$ cat config.mk
export PLATFORM = ihp-sg13g2
export DESIGN_NAME = binary16_accum
export DESIGN_NICKNAME = d
export VERILOG_FILES = /design/src/rtl/binary16_accum.sv
export SDC_FILE = /design/constraint.sdc
export NUM_CORES = 1
export LEC_CHECK = 0
export BUFFER_PORTS_ARGS = -buffer_cell sg13g2_buf_4
export CAP_MARGIN = 20
export CELL_PAD_IN_SITES_DETAIL_PLACEMENT = 1
export CELL_PAD_IN_SITES_GLOBAL_PLACEMENT = 1
export CORE_UTILIZATION = 51
export CTS_CLUSTER_SIZE = 5
export DETAILED_ROUTE_END_ITERATION = 10
export PLACE_DENSITY_LB_ADDON = 0.25
export SKIP_LAST_GASP = 1
export SLEW_MARGIN = 20
export SYNTH_ARGS = -nofsm -noshare
export SYNTH_HDL_FRONTEND = slang
export SYNTH_SLANG_ARGS = --single-unit
$ cat constraint.sdc
create_clock -name clk_in -period 2.6 [get_ports clk_in]
set_input_delay 0.65 -clock clk_in [delete_from_list [all_inputs] [get_ports clk_in]]
set_output_delay 0.65 -clock clk_in [all_outputs]
set_load 0.005 [all_outputs]
$ cat src/rtl/binary16_accum.sv
// binary16_accum: streaming accumulator for binary16 products.
// Products are queued in a small FIFO and folded into a running sum by an
// iterative align/add/normalize FSM. One sum is emitted per last_in-terminated group.
// Number format: exponent 0 is zero (no subnormals), exponent 31 is infinity, no NaN.
// Optional macro BINARY16_ACCUM_ROUND_EN: round-to-nearest-even at normalize exit
// (otherwise the guard/round/sticky bits are truncated). Latency is the same either way.
//
// state | meaning
// IDLE  | wait for a FIFO entry, pop it into the operand register
// ALIGN | order accumulator/operand by magnitude, right-align the smaller mantissa
// ADD   | add or subtract the aligned mantissas
// NORM  | normalize (1 left shift per cycle), write accumulator, emit on last
module binary16_accum #(
   parameter int FIFO_DEPTH = 4
) (
   input  logic        clk_in,
   input  logic        rst_n,
   input  logic [15:0] data_in,
   input  logic        data_valid_in,
   input  logic        last_in,
   output logic [15:0] result,
   output logic        data_valid_out,
   output logic        overflow,
   output logic        busy
);

   localparam int AW = $clog2(FIFO_DEPTH);
   localparam logic [AW:0] PTR_ONE = 1;

   typedef enum logic [1:0] {IDLE, ALIGN, ADD, NORM} state_t;

   state_t      state_q, state_d;

   logic [16:0] fifo_mem_q [FIFO_DEPTH];
   logic [AW:0] wr_ptr_q, rd_ptr_q;
   logic        fifo_empty, fifo_full, fifo_push, fifo_pop;
   logic [16:0] fifo_rdata;
   logic        overflow_q;

   logic [15:0] op_q;
   logic        op_last_q;
   logic [15:0] acc_q;
   logic [15:0] result_q;
   logic        valid_out_q;

   logic [14:0] a_q, b_q, sum_q;
   logic [4:0]  exp_q;
   logic        sign_q, sub_q, inf_q;

   logic        acc_is_big, acc_inf, op_inf;
   logic [15:0] big_w, small_w;
   logic [10:0] big_man, small_man;
   logic [4:0]  exp_diff;
   logic [3:0]  shamt;
   logic [24:0] small_wide;
   logic [14:0] sum_w;

   logic        norm_exit, norm_shift, rnd_up;
   logic [15:0] norm_val;
   logic [10:0] fin_man;
   logic [5:0]  fin_exp, rnd_exp;
   logic [11:0] rnd_man;

   // FIFO status; a full FIFO still accepts a push when it is popped in the same cycle
   assign fifo_empty = (wr_ptr_q == rd_ptr_q);
   assign fifo_full  = (wr_ptr_q[AW] != rd_ptr_q[AW]) &&
                       (wr_ptr_q[AW-1:0] == rd_ptr_q[AW-1:0]);
   assign fifo_pop   = (state_q == IDLE) && !fifo_empty;
   assign fifo_push  = data_valid_in && (!fifo_full || fifo_pop);
   assign fifo_rdata = fifo_mem_q[rd_ptr_q[AW-1:0]];

   // FIFO storage, {last, data}; contents are don't-care while the pointers say empty
   always_ff @(posedge clk_in) begin
      if (fifo_push) fifo_mem_q[wr_ptr_q[AW-1:0]] <= {last_in, data_in};
   end

   // FIFO pointers and sticky drop flag
   always_ff @(posedge clk_in or negedge rst_n) begin
      if (!rst_n) begin
         wr_ptr_q   <= '0;
         rd_ptr_q   <= '0;
         overflow_q <= 1'b0;
      end else begin
         if (fifo_push) wr_ptr_q <= wr_ptr_q + PTR_ONE;
         if (fifo_pop)  rd_ptr_q <= rd_ptr_q + PTR_ONE;
         if (data_valid_in && fifo_full && !fifo_pop) overflow_q <= 1'b1;
      end
   end

   // Operand ordering and alignment of the smaller mantissa into {man, g, r, s}
   always_comb begin
      acc_inf    = (acc_q[14:10] == 5'h1F);
      op_inf     = (op_q[14:10] == 5'h1F);
      acc_is_big = (acc_q[14:0] >= op_q[14:0]);
      big_w      = acc_is_big ? acc_q : op_q;
      small_w    = acc_is_big ? op_q : acc_q;
      big_man    = (big_w[14:10] != 5'd0) ? {1'b1, big_w[9:0]} : 11'd0;
      small_man  = (small_w[14:10] != 5'd0) ? {1'b1, small_w[9:0]} : 11'd0;
      exp_diff   = big_w[14:10] - small_w[14:10];
      shamt      = (exp_diff > 5'd14) ? 4'd14 : exp_diff[3:0];
      small_wide = {small_man, 14'd0} >> shamt;
   end

   assign sum_w = sub_q ? (a_q - b_q) : (a_q + b_q);

`ifdef BINARY16_ACCUM_ROUND_EN
   logic [2:0] grs;
   logic       lsb;

   // Round-to-nearest-even decision on the bits below the kept mantissa
   always_comb begin
      if (sum_q[14]) begin
         grs = {sum_q[3], sum_q[2], |sum_q[1:0]};
         lsb = sum_q[4];
      end else begin
         grs = sum_q[2:0];
         lsb = sum_q[3];
      end
      rnd_up = grs[2] & (grs[1] | grs[0] | lsb);
   end
`else
   assign rnd_up = 1'b0;
`endif

   // Normalize step: carry fix-up and exit in one cycle, otherwise one left shift per cycle
   always_comb begin
      norm_exit  = 1'b0;
      norm_shift = 1'b0;
      norm_val   = 16'h0000;
      fin_man    = sum_q[13:3];
      fin_exp    = {1'b0, exp_q};
      rnd_man    = {1'b0, fin_man} + {11'd0, rnd_up};
      rnd_exp    = fin_exp + {5'd0, rnd_man[11]};
      if (inf_q) begin
         norm_exit = 1'b1;
         norm_val  = {sign_q, 5'h1F, 10'h000};
      end else if (sum_q == 15'd0) begin
         norm_exit = 1'b1;
      end else if (sum_q[14] || sum_q[13]) begin
         norm_exit = 1'b1;
         if (sum_q[14]) begin
            fin_man = sum_q[14:4];
            fin_exp = {1'b0, exp_q} + 6'd1;
         end
         rnd_man = {1'b0, fin_man} + {11'd0, rnd_up};
         rnd_exp = fin_exp + {5'd0, rnd_man[11]};
         if (rnd_exp >= 6'd31) norm_val = {sign_q, 5'h1F, 10'h000};
         else norm_val = {sign_q, rnd_exp[4:0], rnd_man[11] ? rnd_man[10:1] : rnd_man[9:0]};
      end else if (exp_q <= 5'd1) begin
         // another left shift would push the exponent below 1: flush to +0
         norm_exit = 1'b1;
      end else begin
         norm_shift = 1'b1;
      end
   end

   // FSM state register
   always_ff @(posedge clk_in or negedge rst_n) begin
      if (!rst_n) state_q <= IDLE;
      else        state_q <= state_d;
   end

   // FSM next-state
   always_comb begin
      state_d = state_q;
      case (state_q)
         IDLE:    if (!fifo_empty) state_d = ALIGN;
         ALIGN:   state_d = ADD;
         ADD:     state_d = NORM;
         NORM:    if (norm_exit) state_d = IDLE;
         default: state_d = IDLE;
      endcase
   end

   // Datapath registers stepped by the FSM
   always_ff @(posedge clk_in or negedge rst_n) begin
      if (!rst_n) begin
         op_q      <= 16'h0000;
         op_last_q <= 1'b0;
         a_q       <= '0;
         b_q       <= '0;
         sum_q     <= '0;
         exp_q     <= '0;
         sign_q    <= 1'b0;
         sub_q     <= 1'b0;
         inf_q     <= 1'b0;
      end else begin
         case (state_q)
            IDLE: begin
               if (fifo_pop) begin
                  op_q      <= fifo_rdata[15:0];
                  op_last_q <= fifo_rdata[16];
               end
            end
            ALIGN: begin
               a_q    <= {1'b0, big_man, 3'b000};
               b_q    <= {1'b0, small_wide[24:14], small_wide[13], small_wide[12],
                          |small_wide[11:0]};
               sub_q  <= big_w[15] ^ small_w[15];
               exp_q  <= big_w[14:10];
               inf_q  <= acc_inf | op_inf;
               // an infinite accumulator keeps its sign, covering inf + (-inf)
               sign_q <= acc_inf ? acc_q[15] : (op_inf ? op_q[15] : big_w[15]);
            end
            ADD: begin
               sum_q <= sum_w;
               if (sum_w == 15'd0 && !inf_q) sign_q <= 1'b0;
            end
            NORM: begin
               if (norm_shift) begin
                  sum_q <= sum_q << 1;
                  exp_q <= exp_q - 5'd1;
               end
            end
            default: ;
         endcase
      end
   end

   // Accumulator write-back and group emit
   always_ff @(posedge clk_in or negedge rst_n) begin
      if (!rst_n) begin
         acc_q       <= 16'h0000;
         result_q    <= 16'h0000;
         valid_out_q <= 1'b0;
      end else begin
         valid_out_q <= 1'b0;
         if (state_q == NORM && norm_exit) begin
            if (op_last_q) begin
               result_q    <= norm_val;
               valid_out_q <= 1'b1;
               acc_q       <= 16'h0000;
            end else begin
               acc_q <= norm_val;
            end
         end
      end
   end

   assign result         = result_q;
   assign data_valid_out = valid_out_q;
   assign overflow       = overflow_q;
   assign busy           = (state_q != IDLE) || !fifo_empty;

endmodule

### Word-level counts from Yosys, hierarchy flattened

Memories as Yosys holds them, arrays and structs flattened. A register that Yosys moved wholly into a read port is not among the register bits.
Cells that the tools add are included.

* $lt $le $gt $ge: 4
* shifts and indexed selects: 1
* equality and inequality tests: 12
* add/subtract/negate cells: 7
* reduce and logical (&&, ||, !) cells: 31
* bitwise gates (word level): 2
* multiplexer cells: 39

Operators by type and width (number)
* 16-bit two-way mux: 6
* 15-bit two-way mux: 3
* 15-bit zero test: 2
* 15-bit case mux with 2 select lines: 1
* 25-bit by 4-bit right shift with 25-bit output: 1
* 6-bit two-way mux: 4
* 11-bit two-way mux: 2
* 14-bit by 14-bit adder with 15-bit output: 1
* 15-bit >= comparator: 1
* 1-bit two-way mux: 15
* 14-bit by 14-bit subtractor with 15-bit output: 1
* 2-bit AND reduction: 6
* 12-bit OR reduction: 1
* 5-bit == test, second input constant: 2
* 10-bit two-way mux: 1
* 5-bit case mux with 2 select lines: 1
* 5-bit nonzero test: 2
* 2-bit != test, second input constant: 4
* 2-bit case mux with 4 select lines: 1
* 2-bit nonzero test: 4
* 1-bit logical AND: 7
* 3-bit by 1-bit adder with 3-bit output, second input constant: 2
* 5-bit by 1-bit adder with 6-bit output, second input constant: 1
* 6-bit by 5-bit >= comparator with 1-bit output, second input constant: 1
* other kinds (18): 26

* bits in registers: 90
* logic and storage cells: 111
* memories kept: 1
* input bits: 20
* memory bits (writable): 68

Memory list
* fifo_mem_q: words 4, bits a word 17, read ports 1, clocked after memory_dff 1, write ports 1, line 34 `logic [16:0] fifo_mem_q [FIFO_DEPTH];`

### Logic depth before layout (Yosys ltp)

Gate-level depths: netlist of run 1.

* depth after elaboration: 11
* gate-level depth with buffers: 20
* gate-level depth less buffers: 13

### Least setup slack after synthesis of run 1

Ideal clock, no wire load.

* path kind: register -> register
* start: reg op_q[11]
* end: reg b_q[4]
* data arrival time: 2225 ps
* buffers on the path: 6
* stages on the path, launching flop included: 20
* path slack: 255 ps
* path through: dfrbpq_1 -> buf_16 -> nand2b_2 -> buf_8 -> o21ai_1 -> a21oi_1 -> nor2_2 -> buf_8 -> mux2_2 -> or3_2 -> buf_8 -> nand3_1 -> buf_8 -> and2_1 -> buf_8 -> and2_2 -> nand2_1 -> mux2_1 -> o21ai_1 -> mux2_1

* longest elaborated chain between the ends: 6
* elaborated cells on any way between the ends: 9
* classes of those cells: 1 x add/sub; 2 x order compare; 1 x shift; 4 x mux; 1 x reduce/logical

RTL lines
* from (decl): line 40 `logic [15:0] op_q;`
* from (signal assigned): line 191 `op_q <= fifo_rdata[15:0];`
* 15-bit >= comparator: line 94 `acc_is_big = (acc_q[14:0] >= op_q[14:0]);`
* 16-bit two-way mux (on tied branches): line 95, 96
* 5-bit subtractor: line 99 `exp_diff = big_w[14:10] - small_w[14:10];`
* 5-bit by 4-bit > comparator with 1-bit output: line 100 `shamt = (exp_diff > 5'd14) ? 4'd14 : exp_diff[3:0];`
* 4-bit two-way mux: line 100
* 25-bit by 4-bit right shift with 25-bit output *: line 101 `small_wide = {small_man, 14'd0} >> shamt;`
* to (signal assigned): line 197 `b_q <= {1'b0, small_wide[24:14], small_wide[13], small_wide[12],`
* to (decl): line 46 `logic [14:0] a_q, b_q, sum_q;`

Mark *: on every way between the ends. The rest lies on a longest branch, timed or not.
A chain may end at the register's enable or synchronous reset.

### Worst setup path after layout of run 1

* start: reg acc_q[11]
* end: reg b_q[6]

* longest elaborated chain between the ends: 6
* elaborated cells on any way between the ends: 9
* classes of those cells: 1 x add/sub; 2 x order compare; 1 x shift; 4 x mux; 1 x reduce/logical

RTL lines
* from (decl): line 42 `logic [15:0] acc_q;`
* from (signal assigned): line 234 `acc_q <= norm_val;`
* 15-bit >= comparator: line 94
* 16-bit two-way mux (on tied branches): line 95, 96
* 5-bit subtractor: line 99
* 5-bit by 4-bit > comparator with 1-bit output: line 100
* 4-bit two-way mux: line 100
* 25-bit by 4-bit right shift with 25-bit output *: line 101

Marked as above.

==> impl_results.md, run 1 <==
- Cts hold-fix bufs: 0
- CP peak stage delay: 270 ps
- Tot GR Track Use: 10.8%
- Grt ovf: 0
- Clk root buf: buf_8
- Fin. max-slew vios: 0
- CP max FO: 8
- Die height: 232 um
- Row cnt: 51
- Share of cells above drive strength 1: 9.64%
- Max-cap viol count: 0
- Clock Latency Late Sink: 380 ps
- Syn avg cell area: 16.5 sq um
- CP bufs+invs: 2
- VDD IR-drop max: 12.4 mV
- CTS sink cnt: 175
- Drt first-iter violations: 657
- Initial antenna violation count: 0
- IO buf count: 38
- # diodes: 0
- Layout Area Growth over Synthesis: 14.5%
- Dpl hpwl: 33.6 mm
- Tap Count: 0
- Largest net degree at the start of global routing: 17
- CP Class: reg2reg
- Via density: 6.76
- Slew of the pin with the lowest slew margin: 485 ps
- TritonCTS Buffers: 49
- Starting Density: 52.1%
- Crit. End Element: flop
- Setup Skew: 19.3 ps
- P_int: 10200 uW
- Setup_tns: 0 ps
- Synth cell types: 41
- Fin cells: 1411
- CTS tree: done
- Final WL: 44.4 mm
- Final worst slack: 151 ps
- Crit path arrival time: 2670 ps
- Core area: 0.0378 sq mm
- Mapped Cells: 1194
- Tmin final: 2450 ps
- WL/cell: 31.5 um
- Status: finished with violations
- Die Width: 232 um
- Via count: 9542
- FMAX: 408 MHz
- Initial DRT Pass Iterations: 5
- Place WS: 52.3 ps
- Crit path max-delay family: simple AND/OR/NAND/NOR gates
- Post-synthesis sequential area ratio: 43.4%
- First-pass GRT wire length: 69.0 mm
- CTS H-tree lvls: 5
- Switching Fraction: 33.9%
- #FFs+latches synth: 175
- Max-fanout violation count: 1
- CP Data Required Time: 2820 ps
- Slowest cell on crit path: dfrbpq_1
- Syn Std Cell Area: 0.0197 sq mm
- Final ANT Viol Nets: 0
- Ports: 39
- Leading area contributor after synthesis: dfrbpq_1
- Worst rel slew slack: 80.7%
- Clock edge transition at the registers on the reported setup and hold paths: 30 ps
- Worst path cell trace: nand2b_2, a221oi_1, buf_2, a21oi_2, nor2_2, mux2_2, or3_2, nand3_1, and2_1, and2_2, a22oi_1, buf_1, nor2_1, a21oi_1, o21ai_1
- Share of Yosys cell area claimed by the top area cell type: 43.4%
- Final hold vios: 0
- # setup viols final: 0
- Number of global-route vias before repair: 9731
- Global placement routability congestion: 0.484
- Synthesis warning total: 1
- Switching Power: 5240 uW
- Hold Path Class: reg2reg
- CTS Buffer Depth: 3
- Failing checks: fanout limit
- Startpoint types: flop
- Placed cell count: 1323
- Clk network pwr share: 17.9%
- Pleak: 0.949 uW
- Synth area leaders: dfrbpq_1 (43%), mux2_1 (11%), o21ai_1 (4.6%), nand2_1 (4.4%), mux4_1 (3.7%)
- Remaining DRCs: 0
- Combinational share of power: 42.8%
- Sequential cell fraction of total power: 39.3%
- Die ar.: 0.0537 sq mm
- Period utilisation layout: 94.2%
- Top_reg_cell synth: dfrbpq_1
- Pwr Density: 684 mW/mm^2
- Fin nets: 1418
-- worst register-to-register path: stages (launching register included) --
cell and delay, ps:
dfrbpq_1 270, nand2b_2 130, a221oi_1 170, buf_2 130, a21oi_2 90, nor2_2 130, mux2_2 240, or3_2 220
nand3_1 120, and2_1 210, and2_2 160, a22oi_1 100, buf_1 120, nor2_1 70, a21oi_1 50, o21ai_1 110
-- power by group through the flow --
stage          Sequential [uW]  Combinational, uW  Clock, uW
3_5_place_dp              6080               6300          0
2_1_floorplan             5670               5050          0
5_1_grt                   6190               7240       2910
3_3_place_gp              6040               6160          0
4_1_cts                   6070               6390       2780
6_report                  6070               6610       2770
-- kinds of logic (layout without fill, tap and decap cells) --
logic type | Yosys count | in the layout | share of synthesized area (%)
AOI/OAI and AO/OA | 274 | 274 | 14.3
xor gates and xnor gates | 36 | 36 | 2.65
buffers and inverters | 162 | 312 | 6.74
DFF | 175 | 175 | 43.4
muxes | 140 | 140 | 14.8
other | 1 | 68 | 0.0368
and+or+nand+nor | 406 | 406 | 18.0
-- flip-flops by register name, summed over array words and instances (netlist names), 5 cells and up --
signal,count
exp_q,5
a_q,11
result,16
op_q,16
sum_q,15
acc_q,16
fifo_mem_q,68
b_q,14
-- synth_stat cells (15+ instances only) --
cell,instances
and2_1,19
xnor2_1,26
nand2_1,120
nor3_1,37
nand3_1,37
a221oi_1,20
nand4_1,15
mux4_1,19
buf_1,88
a21o_1,38
nand2b_1,33
nor2_1,51
nor4_1,17
or2_1,17
a22oi_1,37
mux2_1,118
inv_1,47
dfrbpq_1,175
o21ai_1,101
a21oi_1,75
nor2b_1,27
-- what timing repair did --
| item | CTS | global route |
|---|---|---|
| resized for setup | 0 | 18 |
| setup buffers | 0 | 24 |
| endpoints found under the setup margin | 0 | 22 |
-- placed cells by master (no fill, tap or decap), types with 19 or more instances in the layout --
cell type and n:
o21ai_1 101, a22oi_1 37, nand3_1 37, buf_8 34, inv_1 62, a21oi_1 71
a21o_1 38, mux4_1 19, and2_1 19, a221oi_1 20, buf_1 142, nor2_1 50
xnor2_1 26, nor2b_1 25, dfrbpq_1 173, tiehi 68, nand2_1 119, buf_4 42
nand2b_1 33, mux2_1 118, nor3_1 36
-- final cells by class --
cell class              instances  area [sq um]
multi-input cells             856          9870
repair buffers                201          1810
clock buffers                  49          1500
inverters                      47           256
tie cells                      68           494
clock inverters                15          81.6
fillers                      2462         15300
flip-flops and latches        175          8580
-- per-layer routing --
metal,wire (um),GRT usage [%],part of all wire (%),vias up
Metal1,-,-,-,4712
Metal2,25200,29.8,57,4576
Metal3,17300,14.9,39,254
Metal4,1950,0.389,4.4,0
Metal5,0,0,0,-
-- stage by stage --
stage	utilization (%)	area, sq um	hold WS (ps)	total power, uW
after floorplan	-	20200	268	10700
after global placement	54.8	20700	276	12200
after detailed placement	54.8	20700	285	12400
after CTS	59.0	22300	294	15200
after global routing	59.7	22600	308	16300
final	59.7	22600	287	15400
-- worst paths after layout --
check / start / to / slack, ps / cells past startpoint
min in group asynchronous: rst_n / result[8]$_DFFE_PN0P_ / 480 / 1
setup reg to reg: acc_q[11]$_DFFE_PN0P_ / b_q[6]$_DFFE_PN0P_ / 150 / 15
setup / recovery: acc_q[11]$_DFFE_PN0P_ / b_q[6]$_DFFE_PN0P_ / 150 / 15
hold / removal: result[9]$_DFFE_PN0P_ / result[9]$_DFFE_PN0P_ / 290 / 2
hold reg to reg: result[9]$_DFFE_PN0P_ / result[9]$_DFFE_PN0P_ / 290 / 2
max in group asynchronous: rst_n / op_q[9]$_DFFE_PN0P_ / 1420 / 4
No activity file was read; power rests on OpenSTA's default activity.
==> run 2: changes to the inputs <==
--- a/config.mk
+++ b/config.mk
@@ -13,6 +13,7 @@
 export CTS_CLUSTER_SIZE = 5
 export DETAILED_ROUTE_END_ITERATION = 10
 export PLACE_DENSITY_LB_ADDON = 0.25
+export RECOVER_POWER = 25
 export SKIP_LAST_GASP = 1
 export SLEW_MARGIN = 20
 export SYNTH_ARGS = -nofsm -noshare
==> impl_results.md, run 2 (same netlist as run 1, synthesis figures left out) <==
- Status: finished with violations
- Failing checks: fanout limit
- Worst rel slew slack: 80.7% (about the same)
- Final ANT Viol Nets: 0 (unchanged)
- Clock edge transition at the registers on the reported setup and hold paths: 30 ps (about the same)
- Global placement routability congestion: 0.484 (unchanged)
- GR Util Metal2: 29.8% (unchanged)
- Clock Latency Late Sink: 380 ps (about the same)
- Crit path top cell by count: mux2_1
- Die height: 232 um (unchanged)
- Setup Skew: 18.1 ps (-1.18 ps)
- Cts hold-fix bufs: 0 (unchanged)
- TritonCTS Buffers: 49 (unchanged)
- Crit. End Element: flop
- Crit path max-delay family: simple AND/OR/NAND/NOR gates
- Layout Area Growth over Synthesis: 14.4% (about the same)
- Drt first-iter violations: 644 (-2.0%)
- Placed cell count: 1323 (unchanged)
- P_int: 10200 uW (about the same)
- Remaining DRCs: 0 (unchanged)
- Max-fanout violation count: 1 (unchanged)
- VDD IR-drop max: 12.4 mV (-0.34%)
- Max reg flops: 68 (unchanged)
- Via count: 9547 (+0.052%)
- Pleak: 0.949 uW (about the same)
- Initial antenna violation count: 0 (unchanged)
- CTS H-tree lvls: 5 (unchanged)
- Combinational share of power: 42.8% (about the same)
- CTS tree: done
- Worst path cell trace: nand2b_2, a221oi_1, buf_2, a21oi_2, nor2_2, mux2_2, or3_2, nand3_1, and2_1, and2_2, nand2_1, mux2_1, o21ai_1, mux2_1
- Clk root buf: buf_8
- CTS Buffer Depth: 3 (unchanged)
- Pwr Density: 685 mW/mm^2 (+0.12%)
- Fill cells: 2466 (+0.16%)
- Setup_tns: 0 ps (unchanged)
- First-pass GRT wire length: 69.0 mm (unchanged)
- Metal3 global-route usage: 14.9% (unchanged)
- Sequential cell fraction of total power: 39.3% (about the same)
- Grt ovf: 0 (unchanged)
- Dpl hpwl: 33.6 mm (unchanged)
- Clk network pwr share: 17.9% (about the same)
- CP Class: reg2reg
- Die Width: 232 um (unchanged)
- Fin nets: 1418 (unchanged)
- Initial DRT Pass Iterations: 5 (unchanged)
- Via density: 6.77 (about the same)
- CP max FO: 8 (unchanged)
- Startpoint types: flop
- Ports: 39 (unchanged)
- Most Crowded Layer GR: Metal2
- Register area: 0.00858 sq mm (unchanged)
- FMAX: 407 MHz (-0.25%)
- Final hold vios: 0 (unchanged)
- Slowest cell on crit path: dfrbpq_1
- Tap Count: 0 (unchanged)
- Share of cells above drive strength 1: 9.28% (-0.35 points)
- Metal4 Usage GRT: 0.389% (unchanged)
- Crit path arrival time: 2700 ps (+30 ps)
- Starting Density: 52.1% (unchanged)
- # setup viols final: 0 (unchanged)
- # diodes: 0 (unchanged)
- IO buf count: 38 (unchanged)
- Slew of the pin with the lowest slew margin: 485 ps (-0.0563 ps)
- Fin. max-slew vios: 0 (unchanged)
- Most frequent cells in the layout: dfrbpq_1 (173), buf_1 (147), nand2_1 (119), mux2_1 (118), o21ai_1 (101)
- Fin cells: 1411 (unchanged)
- Commonest non-fill, non-tap cell in the layout: dfrbpq_1
- Period utilisation layout: 94.5% (+0.24 points)
- CP bufs+invs: 1 (-1)
- Tot GR Track Use: 10.8% (unchanged)
- Switching Power: 5250 uW (+0.12%)
- Row cnt: 51 (unchanged)
- Place WS: 52.3 ps (unchanged)
- Switching Fraction: 34.0% (about the same)
- Core area: 0.0378 sq mm (unchanged)
- CP peak stage delay: 270 ps (about the same)
- WL/cell: 31.5 um (about the same)
- Hold Path Class: reg2reg
- Number of global-route vias before repair: 9731 (unchanged)
- CP Data Required Time: 2840 ps (+20 ps)
- CTS sink cnt: 175 (unchanged)
- Max-cap viol count: 0 (unchanged)
- Final worst slack: 144 ps (-6.26 ps)
- Multi-input logic area: 0.00987 sq mm (unchanged)
- Largest net degree at the start of global routing: 17 (unchanged)
- Tmin final: 2460 ps (+6.25 ps)
- Die ar.: 0.0537 sq mm (unchanged)
- Final WL: 44.4 mm (about the same)
==> run 2: cell count changes in the layout (fill, tap and decap cells not counted) <==
cell   before  now
buf_4      42   40
buf_2      16   13
buf_1     142  147
==> run 2: layout make-up <==
type,count,area share [%]
Sequential cell,175,38.0
Inverter,47,1.13
Timing Repair Buffer,201,7.93
Clock buffer,49,6.67
Multi-Input combinational cell,856,43.7
Tie cell,68,2.19
Clock inverter,15,0.362
==> run 2: per-stage QoR <==
step / cell area, sq um / power, uW / utilization [%] / hold slack [ps]
global route: 22600 / 16300 / 59.6 / 308
detailed placement: 20700 / 12400 / 54.8 / 285
finish: 22600 / 15500 / 59.6 / 287
floorplan: 20200 / 10700 / - / 268
global placement: 20700 / 12200 / 54.8 / 276
CTS: 22300 / 15200 / 59.0 / 294
==> run 2: final timing paths <==
kind	end	cells past startpoint	from	slack, ps
max	b_q[4]$_DFFE_PN0P_	14	acc_q[11]$_DFFE_PN0P_	140
min	result[9]$_DFFE_PN0P_	2	result[9]$_DFFE_PN0P_	290
max reg2reg	b_q[4]$_DFFE_PN0P_	14	acc_q[11]$_DFFE_PN0P_	140
min reg2reg	result[9]$_DFFE_PN0P_	2	result[9]$_DFFE_PN0P_	290
max in group asynchronous	op_q[9]$_DFFE_PN0P_	4	rst_n	1200
min in group asynchronous	result[8]$_DFFE_PN0P_	1	rst_n	560
==> run 2: worst min-delay path, cell delays in order (launching register included) <==
cell and delay [ps]:
dfrbpq_1 180, nand2_1 40, o21ai_1 40
==> run 2: what timing repair did <==
action / in CTS / in global routing
resized for setup: 0 / 18
setup buffers: 0 / 24
setup endpoints to repair: 0 / 22
==> run 2: power by group through the flow <==
stage | Combinational (uW) | Sequential (uW) | Clock [uW]
final | 6620 | 6070 | 2760
after CTS | 6390 | 6070 | 2780
after detailed placement | 6300 | 6080 | 0
after global routing | 7240 | 6190 | 2910
after floorplan | 5050 | 5670 | 0
after global placement | 6160 | 6040 | 0
==> run 2: per-layer routing <==
metal | vias to the layer above | share of wire (%) | routed length (um)
Metal5 | - | 0.083 | 37
Metal4 | 2 | 3.8 | 1690
Metal3 | 234 | 39 | 17200
Metal2 | 4596 | 57 | 25500
Metal1 | 4715 | - | -
